**config.mk**
```make
export PLATFORM = ihp-sg13g2
export DESIGN_NAME = reg_dump_streamer
export DESIGN_NICKNAME = d
export VERILOG_FILES = /design/src/rtl/reg_dump_streamer_pkg.sv /design/src/rtl/dump_out_stage.sv /design/src/rtl/reg_dump_streamer.sv
export SDC_FILE = /design/constraint.sdc
export NUM_CORES = 1
export LEC_CHECK = 0
export BUFFER_PORTS_ARGS = -buffer_cell sg13g2_buf_2
export CELL_PAD_IN_SITES_DETAIL_PLACEMENT = 0
export CELL_PAD_IN_SITES_GLOBAL_PLACEMENT = 1
export CORE_ASPECT_RATIO = 2
export CORE_MARGIN = 20
export CORE_UTILIZATION = 40
export DETAILED_ROUTE_END_ITERATION = 8
export PLACE_DENSITY_LB_ADDON = 0.1
export SYNTH_ARGS = -nofsm -noshare
export SYNTH_HDL_FRONTEND = slang
export SYNTH_SLANG_ARGS = --single-unit
```
**constraint.sdc**
```tcl
create_clock -name clk -period 4.17 [get_ports clk]
set_input_delay 0.834 -clock clk [delete_from_list [all_inputs] [get_ports clk]]
set_output_delay 0.834 -clock clk [all_outputs]
set_load 0.01 [all_outputs]
```
**src/rtl/reg_dump_streamer_pkg.sv**
```systemverilog
// reg_dump_streamer_pkg: shared widths and FSM encoding for the register dump streamer
package reg_dump_streamer_pkg;
    localparam int XLEN       = 32;
    localparam int REG_ADDR_W = 5;
    localparam int NUM_REGS   = 32;
    localparam logic [1:0] S_IDLE = 2'd0;
    localparam logic [1:0] S_RUN  = 2'd1;
    localparam logic [1:0] S_DONE = 2'd2;
endpackage

```
**src/rtl/dump_out_stage.sv**
```systemverilog
// dump_out_stage: one-entry valid/ready output register with load enable and flush
module dump_out_stage
    import reg_dump_streamer_pkg::*;
(
    input  logic                  clk,
    input  logic                  rst,
    input  logic                  i_clr,
    input  logic                  i_load,
    input  logic [XLEN-1:0]       i_data,
    input  logic [REG_ADDR_W-1:0] i_index,
    input  logic                  i_last,
    input  logic                  i_ready,
    output logic                  o_valid,
    output logic [XLEN-1:0]       o_data,
    output logic [REG_ADDR_W-1:0] o_index,
    output logic                  o_last
);
    logic                  r_valid;
    logic [XLEN-1:0]       r_data;
    logic [REG_ADDR_W-1:0] r_index;
    logic                  r_last;

    always_ff @(posedge clk) begin
        if (rst) begin
            r_valid <= 1'b0;
            r_data  <= '0;
            r_index <= '0;
            r_last  <= 1'b0;
        end else if (i_clr) begin
            r_valid <= 1'b0;
        end else if (i_load) begin
            r_valid <= 1'b1;
            r_data  <= i_data;
            r_index <= i_index;
            r_last  <= i_last;
        end else if (r_valid && i_ready) begin
            r_valid <= 1'b0;
        end
    end

    assign o_valid = r_valid;
    assign o_data  = r_data;
    assign o_index = r_index;
    assign o_last  = r_last;
endmodule

```
**src/rtl/reg_dump_streamer.sv**
```systemverilog
// reg_dump_streamer: walks a register-file index range and streams each value over valid/ready
module reg_dump_streamer
    import reg_dump_streamer_pkg::*;
(
    input  logic                  clk,
    input  logic                  rst,
    input  logic                  start,
    input  logic                  abort,
    input  logic [REG_ADDR_W-1:0] first_idx,
    input  logic [REG_ADDR_W-1:0] last_idx,
    output logic [REG_ADDR_W-1:0] rf_addr,
    input  logic [XLEN-1:0]       rf_data,
    output logic                  out_valid,
    input  logic                  out_ready,
    output logic [XLEN-1:0]       out_data,
    output logic [REG_ADDR_W-1:0] out_index,
    output logic                  out_last,
    output logic                  busy,
    output logic                  done
);
    logic [1:0]            r_state;
    logic [REG_ADDR_W:0]   r_ptr;
    logic [REG_ADDR_W-1:0] r_last_idx;
    logic                  w_run;
    logic                  w_exh;
    logic                  w_load;
    logic                  w_fire;

    // Extra pointer bit lets last_idx=31 run past the end without wrapping to 0
    assign w_run  = r_state == S_RUN;
    assign w_exh  = r_ptr > {1'b0, r_last_idx};
    assign w_fire = out_valid && out_ready;
    assign w_load = w_run && !abort && !w_exh && (!out_valid || out_ready);

    always_ff @(posedge clk) begin
        if (rst) begin
            r_state    <= S_IDLE;
            r_ptr      <= '0;
            r_last_idx <= '0;
        end else begin
            case (r_state)
                S_IDLE: if (start) begin
                    r_last_idx <= last_idx;
                    r_ptr      <= {1'b0, first_idx};
                    r_state    <= (first_idx <= last_idx) ? S_RUN : S_DONE;
                end
                S_RUN: begin
                    if (abort)
                        r_state <= S_IDLE;
                    else if (w_fire && out_last)
                        r_state <= S_DONE;
                    if (w_load)
                        r_ptr <= r_ptr + 1'b1;
                end
                default: r_state <= S_IDLE;
            endcase
        end
    end

    dump_out_stage u_out (
        .clk     (clk),
        .rst     (rst),
        .i_clr   (w_run && abort),
        .i_load  (w_load),
        .i_data  (rf_data),
        .i_index (r_ptr[REG_ADDR_W-1:0]),
        .i_last  (r_ptr[REG_ADDR_W-1:0] == r_last_idx),
        .i_ready (out_ready),
        .o_valid (out_valid),
        .o_data  (out_data),
        .o_index (out_index),
        .o_last  (out_last)
    );

    assign rf_addr = w_run ? r_ptr[REG_ADDR_W-1:0] : '0;
    assign busy    = w_run;
    assign done    = r_state == S_DONE;
endmodule
```
==> results of run 1 <==
==> power breakdown <==
| part | internal [uW] | switching, uW |
|---|---|---|
| clock network | 162 | 122 |
| logic | 53.9 | 58.8 |
| registers | 700 | 11.8 |
==> cell usage in the layout (no fill, tap or decap), types with 13 or more instances in the layout <==
cell / Yosys / final
inv_1: 9 / 13
mux2_1: 35 / 35
o21ai_1: 17 / 17
a21oi_1: 13 / 13
dfrbpq_1: 52 / 52
nand2_1: 16 / 16
buf_1: 9 / 17
and2_1: 43 / 43
tiehi: 1 / 52
buf_2: 3 / 92
==> critical path: stages <==
cell and delay, ns:
buf_2 0.06, nand2b_1 0.09, and3_1 0.12, o21ai_1 0.09, buf_1 0.21, buf_1 0.20
buf_1 0.25, mux2_1 0.21, and2_1 0.08
==> flip-flops by register name, summed over array words and instances, names as in the netlist <==
| name | flops |
|---|---|
| u_out.o_data | 32 |
| r_ptr | 6 |
| r_last_idx | 5 |
| u_out.o_index | 5 |
| r_state | 2 |
| u_out.o_last | 1 |
| u_out.o_valid | 1 |
==> final cells by class <==
cell class                      instances  area, um^2  area share
Inverter                                9       48.99    0.007916
Sequential cell                        52        2547      0.4116
Clock buffer                            9       212.3     0.03430
Multi-Input combinational cell        182        2023      0.3269
Clock inverter                          4       21.77    0.003518
Timing Repair Buffer                  109       958.0      0.1548
Tie cell                               52       377.4     0.06098
==> through the flow <==
stage / hold WS, ns / std cells
2_1_floorplan: 0.2633 / 309
3_3_place_gp: 0.2828 / 404
3_5_place_dp: 0.2826 / 404
4_1_cts: 0.2927 / 417
5_1_grt: 0.3196 / 417
6_report: 0.2945 / 417
==> cell families (layout without fill, tap and decap cells) <==
group,count (synthesis),in the layout,share of synthesized area
AO/OA/AOI/OAI,44,44,0.09474
buffers and inverters,23,131,0.03592
multiplexers,35,35,0.1337
flip-flops,52,52,0.5365
XOR/XNOR,3,3,0.009171
AND/OR/NAND/NOR,100,100,0.1884
other,1,52,0.001529
==> metal layers <==
| metal | GRT usage | wire (um) | part of all wire | vias to the layer above |
|---|---|---|---|---|
| Metal5 | 0 | 0 | 0 | - |
| Metal4 | 0 | 259 | 0.024 | 0 |
| Metal3 | 0.08292 | 3892 | 0.36 | 37 |
| Metal2 | 0.1998 | 6537 | 0.61 | 924 |
| Metal1 | - | - | - | 1180 |
==> path summary, 6_finish.rpt <==
path | startpoint | to | slack [ns] | depth (start not counted)
min reg2reg | u_out.o_index[0] | u_out.o_index[0] | 0.29 | 2
max reg2reg | r_ptr[3] | u_out.o_data[12] | 2.12 | 9
max | out_ready | u_out.o_data[12] | 2.09 | 9
min | u_out.o_index[0] | u_out.o_index[0] | 0.29 | 2
==> flow_summary.ini, run 1 <==
[sta]
finalCritPeriodShare = 0.4985
drv_fanout = 0
drv_slew = 0
final.setup.tns_ns = 0
setup-violations-final = 0
rsz0062_at_grt = no
fin_skew_ns = 0.003970
period_minus_slack_ns = 2.079
fmax_mhz = 481.1
setup_ws_ns = 2.091
tightestPinTransition_ns = 0.3473
hold_viol = 0
slew-limit-headroom = 0.8615

[clock_tree]
cts_tree = done
hold_buffers = 0
clk_pin_slew_ns = 0.03
clk_path_buf_depth = 2
cts_sinks = 52
ctsResizeCount = 0
cts_setup_buffers = 0
cts_root_buffer = buf_8
clk_latency_ns = 0.18
tritoncts.num_buffers = 9
cts_max_level = 3

[setup_path]
start_kind = primary input
cp.arrival_ns = 2.14
worstSetupEndpointType = register
crit_type = in -> reg
cp.required_ns = 4.23
critPathMaxFanout = 8

[min_path]
hold_class = reg -> reg

[power]
leakage_uw = 0.3670
total_power_uw = 1109
powerDensity_nw_per_um2 = 179.1
vdd_drop_max_mv = 2.179

[detailed_routing]
wl_per_cell_um = 25.63
drt_iter0_markers = 100
drtAntennaViolNets = 0
wirelength_mm = 10.69
routed-via-count = 2141
vias_per_cell = 5.134
first_pass_iters = 4
drc_errors = 0

[finish]
drive_gt1_frac = 0.2446
finalCoreUtilization = 0.5330
area_delta_synth_final_pct = 30.34
antennaDiodeCount = 0
num-fill-cells = 678
stdcell_area_um2 = 6189
fin_nets = 462

[synth]
synth_largest_area_cell = dfrbpq_1
ys.flop_type = dfrbpq_1
synth_area_um2 = 4748
synth-seq-cells = 52
syn-instance-count = 258
synth_area_leaders = dfrbpq_1, mux2_1, and2_1
synth.most_common_cell = dfrbpq_1
ys_seq_area_frac = 0.5365
yosys_warnings = 1
synth_cell_type_count = 26
synth_top_area_share = 0.5365
avgSynthCellArea_um2 = 18.40
ys_top_cells_by_count = dfrbpq_1, and2_1, mux2_1

[global_route]
overflow = 0
grt_max_degree = 9
grtUsageTotal = 0.06635
grt_pass1_vias = 2241
grt_pass1_wl_mm = 15.73
antenna_found_initial = 0

[placed_design]
place.gp.congestion = 0.5319
pre_cts_ws_ns = 1.880
portBuffers = 92
dpl-instance-area_um2 = 5955
hpwlAfterDp_mm = 8.839

[die]
fp.dieW_um = 117.0
initial_core_util = 0.4089
row_count = 40
tapCellCount = 0
ios = 93
die_area_um2 = 22720
core-area_um2 = 11610
die_y_um = 194.1

[outcome]
status = finished, final reports clean

[job]
cap_violations = 0
No activity file was read; power rests on OpenSTA's default activity.
==> inputs of run 2 (changes only) <==
- ABC_AREA: default -> 1
- CORE_UTILIZATION: 40 -> 39
- clock period: 4.17 -> 2 ns (I/O delays scaled with it)
==> run 2 against run 1 <==
  * Non-clock buffer count rose by 11
  * Utilization decreased by 0.84 points
  * Register-to-register slack got worse by 1.6 ns
  * Synthesized cell count is 22% higher
  * Clock-buffer cell count unchanged
  * Die area is 1.7% higher
  * Clock skew fell by 0.0020 ns
  * Flip-flop and latch count unchanged
  * Design area shrank 0.35%
  * Power rose by 120%
  * Worst hold slack worse by 0.011 ns
  * Critical path type is now reg -> reg
  * Largest power group unchanged
==> flow_summary.ini, run 2 <==
[outcome]
status = finished, final reports clean

[clock_tree]
cts_sinks = 52
tritoncts.num_buffers = 9
clk_latency_ns = 0.17
cts_tree = done
hold_buffers = 0
cts_setup_buffers = 0
ctsResizeCount = 0
clk_pin_slew_ns = 0.03
cts_root_buffer = buf_8
clk_path_buf_depth = 2
cts_max_level = 3

[global_route]
grt_pass1_wl_mm = 16.11
antenna_found_initial = 0
grtUsageTotal = 0.06559
overflow = 0
grt_max_degree = 9
grt_pass1_vias = 2380

[die]
fp.dieW_um = 117.9
die_y_um = 195.9
initial_core_util = 0.4029
die_area_um2 = 23100
core-area_um2 = 11760
ios = 93
tapCellCount = 0
row_count = 40

[finish]
regArea_um2 = 2547
area_delta_synth_final_pct = 30.18
num-fill-cells = 741
multi_input_area_um2 = 1611
drive_gt1_frac = 0.2360
final_cell_mix = buf_2, inv_1, a21oi_1
stdcell_count = 483
largest_reg_flops = 32
finalCoreUtilization = 0.5245
final_common_cell = buf_2
fin_nets = 528
antennaDiodeCount = 0

[sta]
slew-limit-headroom = 0.9042
period_minus_slack_ns = 1.509
fmax_mhz = 662.9
rsz0062_at_grt = no
fin_skew_ns = 0.001923
drv_fanout = 0
drv_slew = 0
setup_ws_ns = 0.4914
final.setup.tns_ns = 0
tightestPinTransition_ns = 0.2402
finalCritPeriodShare = 0.7543
hold_viol = 0
setup-violations-final = 0

[detailed_routing]
wl_per_cell_um = 22.34
first_pass_iters = 4
drtAntennaViolNets = 0
drt_iter0_markers = 109
drc_errors = 0
wl_metal4_um = 170
drt-metal2-wl_mm = 6.626
vias_per_cell = 4.861
routed-via-count = 2348
wirelength_mm = 10.79
metal3WireLength_mm = 3.994

[placed_design]
place.gp.congestion = 0.5363
numPlacedInstances = 470
portBuffers = 92
hpwlAfterDp_mm = 9.057
pre_cts_ws_ns = 0.4366

[power]
leakage_uw = 0.3696
total_power_uw = 2397
vdd_drop_max_mv = 4.304
powerDensity_nw_per_um2 = 388.6

[synth]
synth-seq-cells = 52
synth_cell_type_count = 24
ys_seq_area_frac = 0.5377
avgSynthCellArea_um2 = 15.04
synth_area_leaders = dfrbpq_1, a21oi_1, o21ai_1
synth.most_common_cell = inv_1
synth_largest_area_cell = dfrbpq_1
ys_top_cells_by_count = inv_1, a21oi_1, dfrbpq_1
yosys_warnings = 1
synth_top_area_share = 0.5377
synth_area_um2 = 4737
syn-instance-count = 315
ys.flop_type = dfrbpq_1

[min_path]
min_path_cells = 2
hold_class = reg -> reg

[setup_path]
cp.required_ns = 2.05
crit_type = reg -> reg
worstSetupEndpointType = register
reg2reg_depth = 13
critPathMaxFanout = 8
start_kind = register
cp.arrival_ns = 1.56

[job]
cap_violations = 0
==> run 2: power by group <==
part	internal (uW)	switching, uW
clock network	337	257
logic	114	162
registers	1500	31.0
total	1950	450
==> run 2: metrics by stage <==
stage                     area (um^2)  hold WS [ns]
after global placement           5926        0.2742
final                            6167        0.2831
after floorplan                  5108        0.2791
after CTS                        6167        0.2864
after global routing             6167        0.3030
after detailed placement         5933        0.2770
==> run 2: cells by family after synthesis <==
group / after synthesis / synth area share
simple gates: 75 / 0.1279
flops: 52 / 0.5377
other cells: 1 / 0.001532
xor+xnor: 3 / 0.009192
compound gates: 105 / 0.2030
buf+inv: 79 / 0.1206
==> run 2: final timing paths <==
kind	startpoint	end	slack (ns)
worst max register to register	r_last_idx[3]	u_out.o_data[12]	0.49
worst min register to register	u_out.o_data[16]	u_out.o_data[16]	0.28
worst min-delay path	u_out.o_data[16]	u_out.o_data[16]	0.28
worst max-delay path	r_last_idx[3]	u_out.o_data[12]	0.49
==> run 2: area by class of cell <==
cell class	count	area share
Inverter	63	0.05825
Clock buffer	9	0.03442
Clock inverter	4	0.003530
Tie cell	52	0.06119
Sequential cell	52	0.4131
Multi-Input combinational cell	183	0.2613
Timing Repair Buffer	120	0.1683
==> run 2: critical path: stages (launching register included) <==
cell      delay, ns
dfrbpq_1       0.22
inv_2          0.06
nand2_1        0.05
nand2_2        0.07
nor2_2         0.07
nand2_1        0.06
nand2_1        0.04
nand3_1        0.08
nand2_2        0.09
buf_1          0.16
buf_1          0.13
buf_1          0.18
o21ai_1        0.09
a21oi_1        0.07
==> run 2: metal layers <==
layer	track usage	share of wire	vias up
Metal5	0	0	-
Metal4	0	0.016	0
Metal3	0.08493	0.37	29
Metal2	0.1905	0.61	990
Metal1	-	-	1329
==> inputs of run 3 (changes only) <==
- ABC_AREA: 1 -> 0
- CORE_UTILIZATION: 39 -> 40
- clock period: 2 -> 1.5 ns (I/O delays scaled with it)
==> run 3 against run 2 <==
  * Via count shrank 7.6%
  * Highest routed layer unchanged
  * Clock skew grew 0.0030 ns
  * Power grew 29%
  * Register-to-register slack lost 0.41 ns
  * Flip-flop and latch count is the same
==> flow_summary.ini, run 3 (synthesized netlist as in run 1, its figures left out) <==
[placed_design]
hpwlAfterDp_mm = 9.156
portBuffers = 92
place.gp.congestion = 0.5259

[finish]
antennaDiodeCount = 0
fin_nets = 474
finalCoreUtilization = 0.5438
largest_reg_flops = 32
area_delta_synth_final_pct = 32.98
final_cell_mix = buf_2, dfrbpq_1, tiehi
drive_gt1_frac = 0.2541
final_common_cell = buf_2

[detailed_routing]
drt_iter0_markers = 82
vias_per_cell = 5.056
wirelength_mm = 10.81
routed-via-count = 2169
drc_errors = 0
drtAntennaViolNets = 0
wl_per_cell_um = 25.19
first_pass_iters = 4

[power]
power_switching_share = 0.1726
p_switching_uw = 534.1
power.internal_uw = 2559
powerDensity_nw_per_um2 = 489.9
vdd_drop_max_mv = 3.751
leakage_uw = 0.3599
clockPowerShare = 0.253
p_comb_frac = 0.110
p_seq_frac = 0.637

[sta]
fmax_mhz = 704.5
drv_slew = 0
rsz0062_at_grt = no
fin_skew_ns = 0.004887
finalHoldWorstSlack_ns = 0.2940
hold_viol = 0
period_minus_slack_ns = 1.419
final.setup.tns_ns = 0
tightestPinTransition_ns = 0.2473
finalCritPeriodShare = 0.9463
setup-violations-final = 0
drv_fanout = 0
slew-limit-headroom = 0.9014

[min_path]
hold_class = reg -> reg
min_path_cells = 2

[setup_path]
crit_type = reg -> reg
critPathMaxFanout = 8
reg2reg_depth = 8
start_kind = register
worstSetupEndpointType = register
cp.required_ns = 1.56
cp.arrival_ns = 1.48

[die]
initial_core_util = 0.4089
fp.dieW_um = 117.0
die_area_um2 = 22720
ios = 93
row_count = 40
die_y_um = 194.1
tapCellCount = 0
core-area_um2 = 11610

[clock_tree]
cts_root_buffer = buf_8
cts_sinks = 52
clk_latency_ns = 0.18
cts_tree = done
hold_buffers = 0
cts_max_level = 3
tritoncts.num_buffers = 9
clk_path_buf_depth = 2
clk_pin_slew_ns = 0.03

[global_route]
grtUsageTotal = 0.06698
grt_max_degree = 9
grt_pass1_vias = 2229
grt_pass1_wl_mm = 15.97
antenna_found_initial = 0
overflow = 0

[job]
cap_violations = 0

[outcome]
status = finished, final reports clean
## run 3: cell count changes in the layout (fill, tap and decap cells not counted), moves of 6 or more
cell / delta
a21oi_1: -41
and2_1: +43
buf_1: -6
inv_1: -49
mux2_1: +35
nand2_1: -13
nand2_2: -6
nor2_1: -14
o21ai_1: -30
## run 3: cell type report
| cell class | count | area, um^2 |
|---|---|---|
| clock buffer | 9 | 212.3 |
| inverter | 9 | 48.99 |
| sequential | 52 | 2547 |
| timing repair buffer | 121 | 1083 |
| tie | 52 | 377.4 |
| clock inverter | 4 | 21.77 |
| multi-input combinational | 182 | 2023 |
| fill | 682 | 5298 |
## run 3: power groups by stage
| stage | logic, uW | registers (uW) | clock network [uW] |
|---|---|---|---|
| final | 340 | 1970 | 784 |
| after global routing | 375 | 1970 | 856 |
| after CTS | 337 | 1970 | 808 |
| after detailed placement | 335 | 1990 | 0 |
| after global placement | 332 | 1990 | 0 |
| after floorplan | 192 | 1990 | 0 |
## run 3: per-stage QoR
stage	power (uW)	setup slack (ns)	area [um^2]	instances
final	3093	0.08062	6314	429
after floorplan	2183	0.1324	5118	309
after global placement	2319	0.07929	6058	414
after global routing	3203	0.009518	6314	429
after detailed placement	2322	0.03927	6058	414
after CTS	3114	0.02345	6292	427
## run 3: path summary, 6_finish.rpt
check	startpoint	end	slack, ns
worst max-delay path	r_last_idx[3]	u_out.o_data[17]	0.08
worst min-delay path	r_ptr[5]	r_ptr[5]	0.29
worst max register to register	r_last_idx[3]	u_out.o_data[17]	0.08
worst min register to register	r_ptr[5]	r_ptr[5]	0.29
## run 3: critical path: stages (launching register included)
cell and delay (ns):
dfrbpq_1 0.19, nor2b_1 0.10, nor4_2 0.18, a221oi_1 0.13
o21ai_1 0.19, buf_2 0.14, buf_4 0.13, mux2_1 0.17
and2_1 0.08
## run 3: layer usage
| layer | part of all wire | vias up | wire length (um) | track usage |
|---|---|---|---|---|
| Metal5 | 0 | - | 0 | 0 |
| Metal4 | 0.016 | 0 | 171 | 0 |
| Metal3 | 0.36 | 38 | 3855 | 0.08104 |
| Metal2 | 0.63 | 922 | 6781 | 0.2054 |
| Metal1 | - | 1209 | - | - |
## run 3: what timing repair did
item | CTS | global route
setup buffers | 0 | 2
endpoints found under the setup margin | 0 | 20
gates resized for setup | 0 | 2
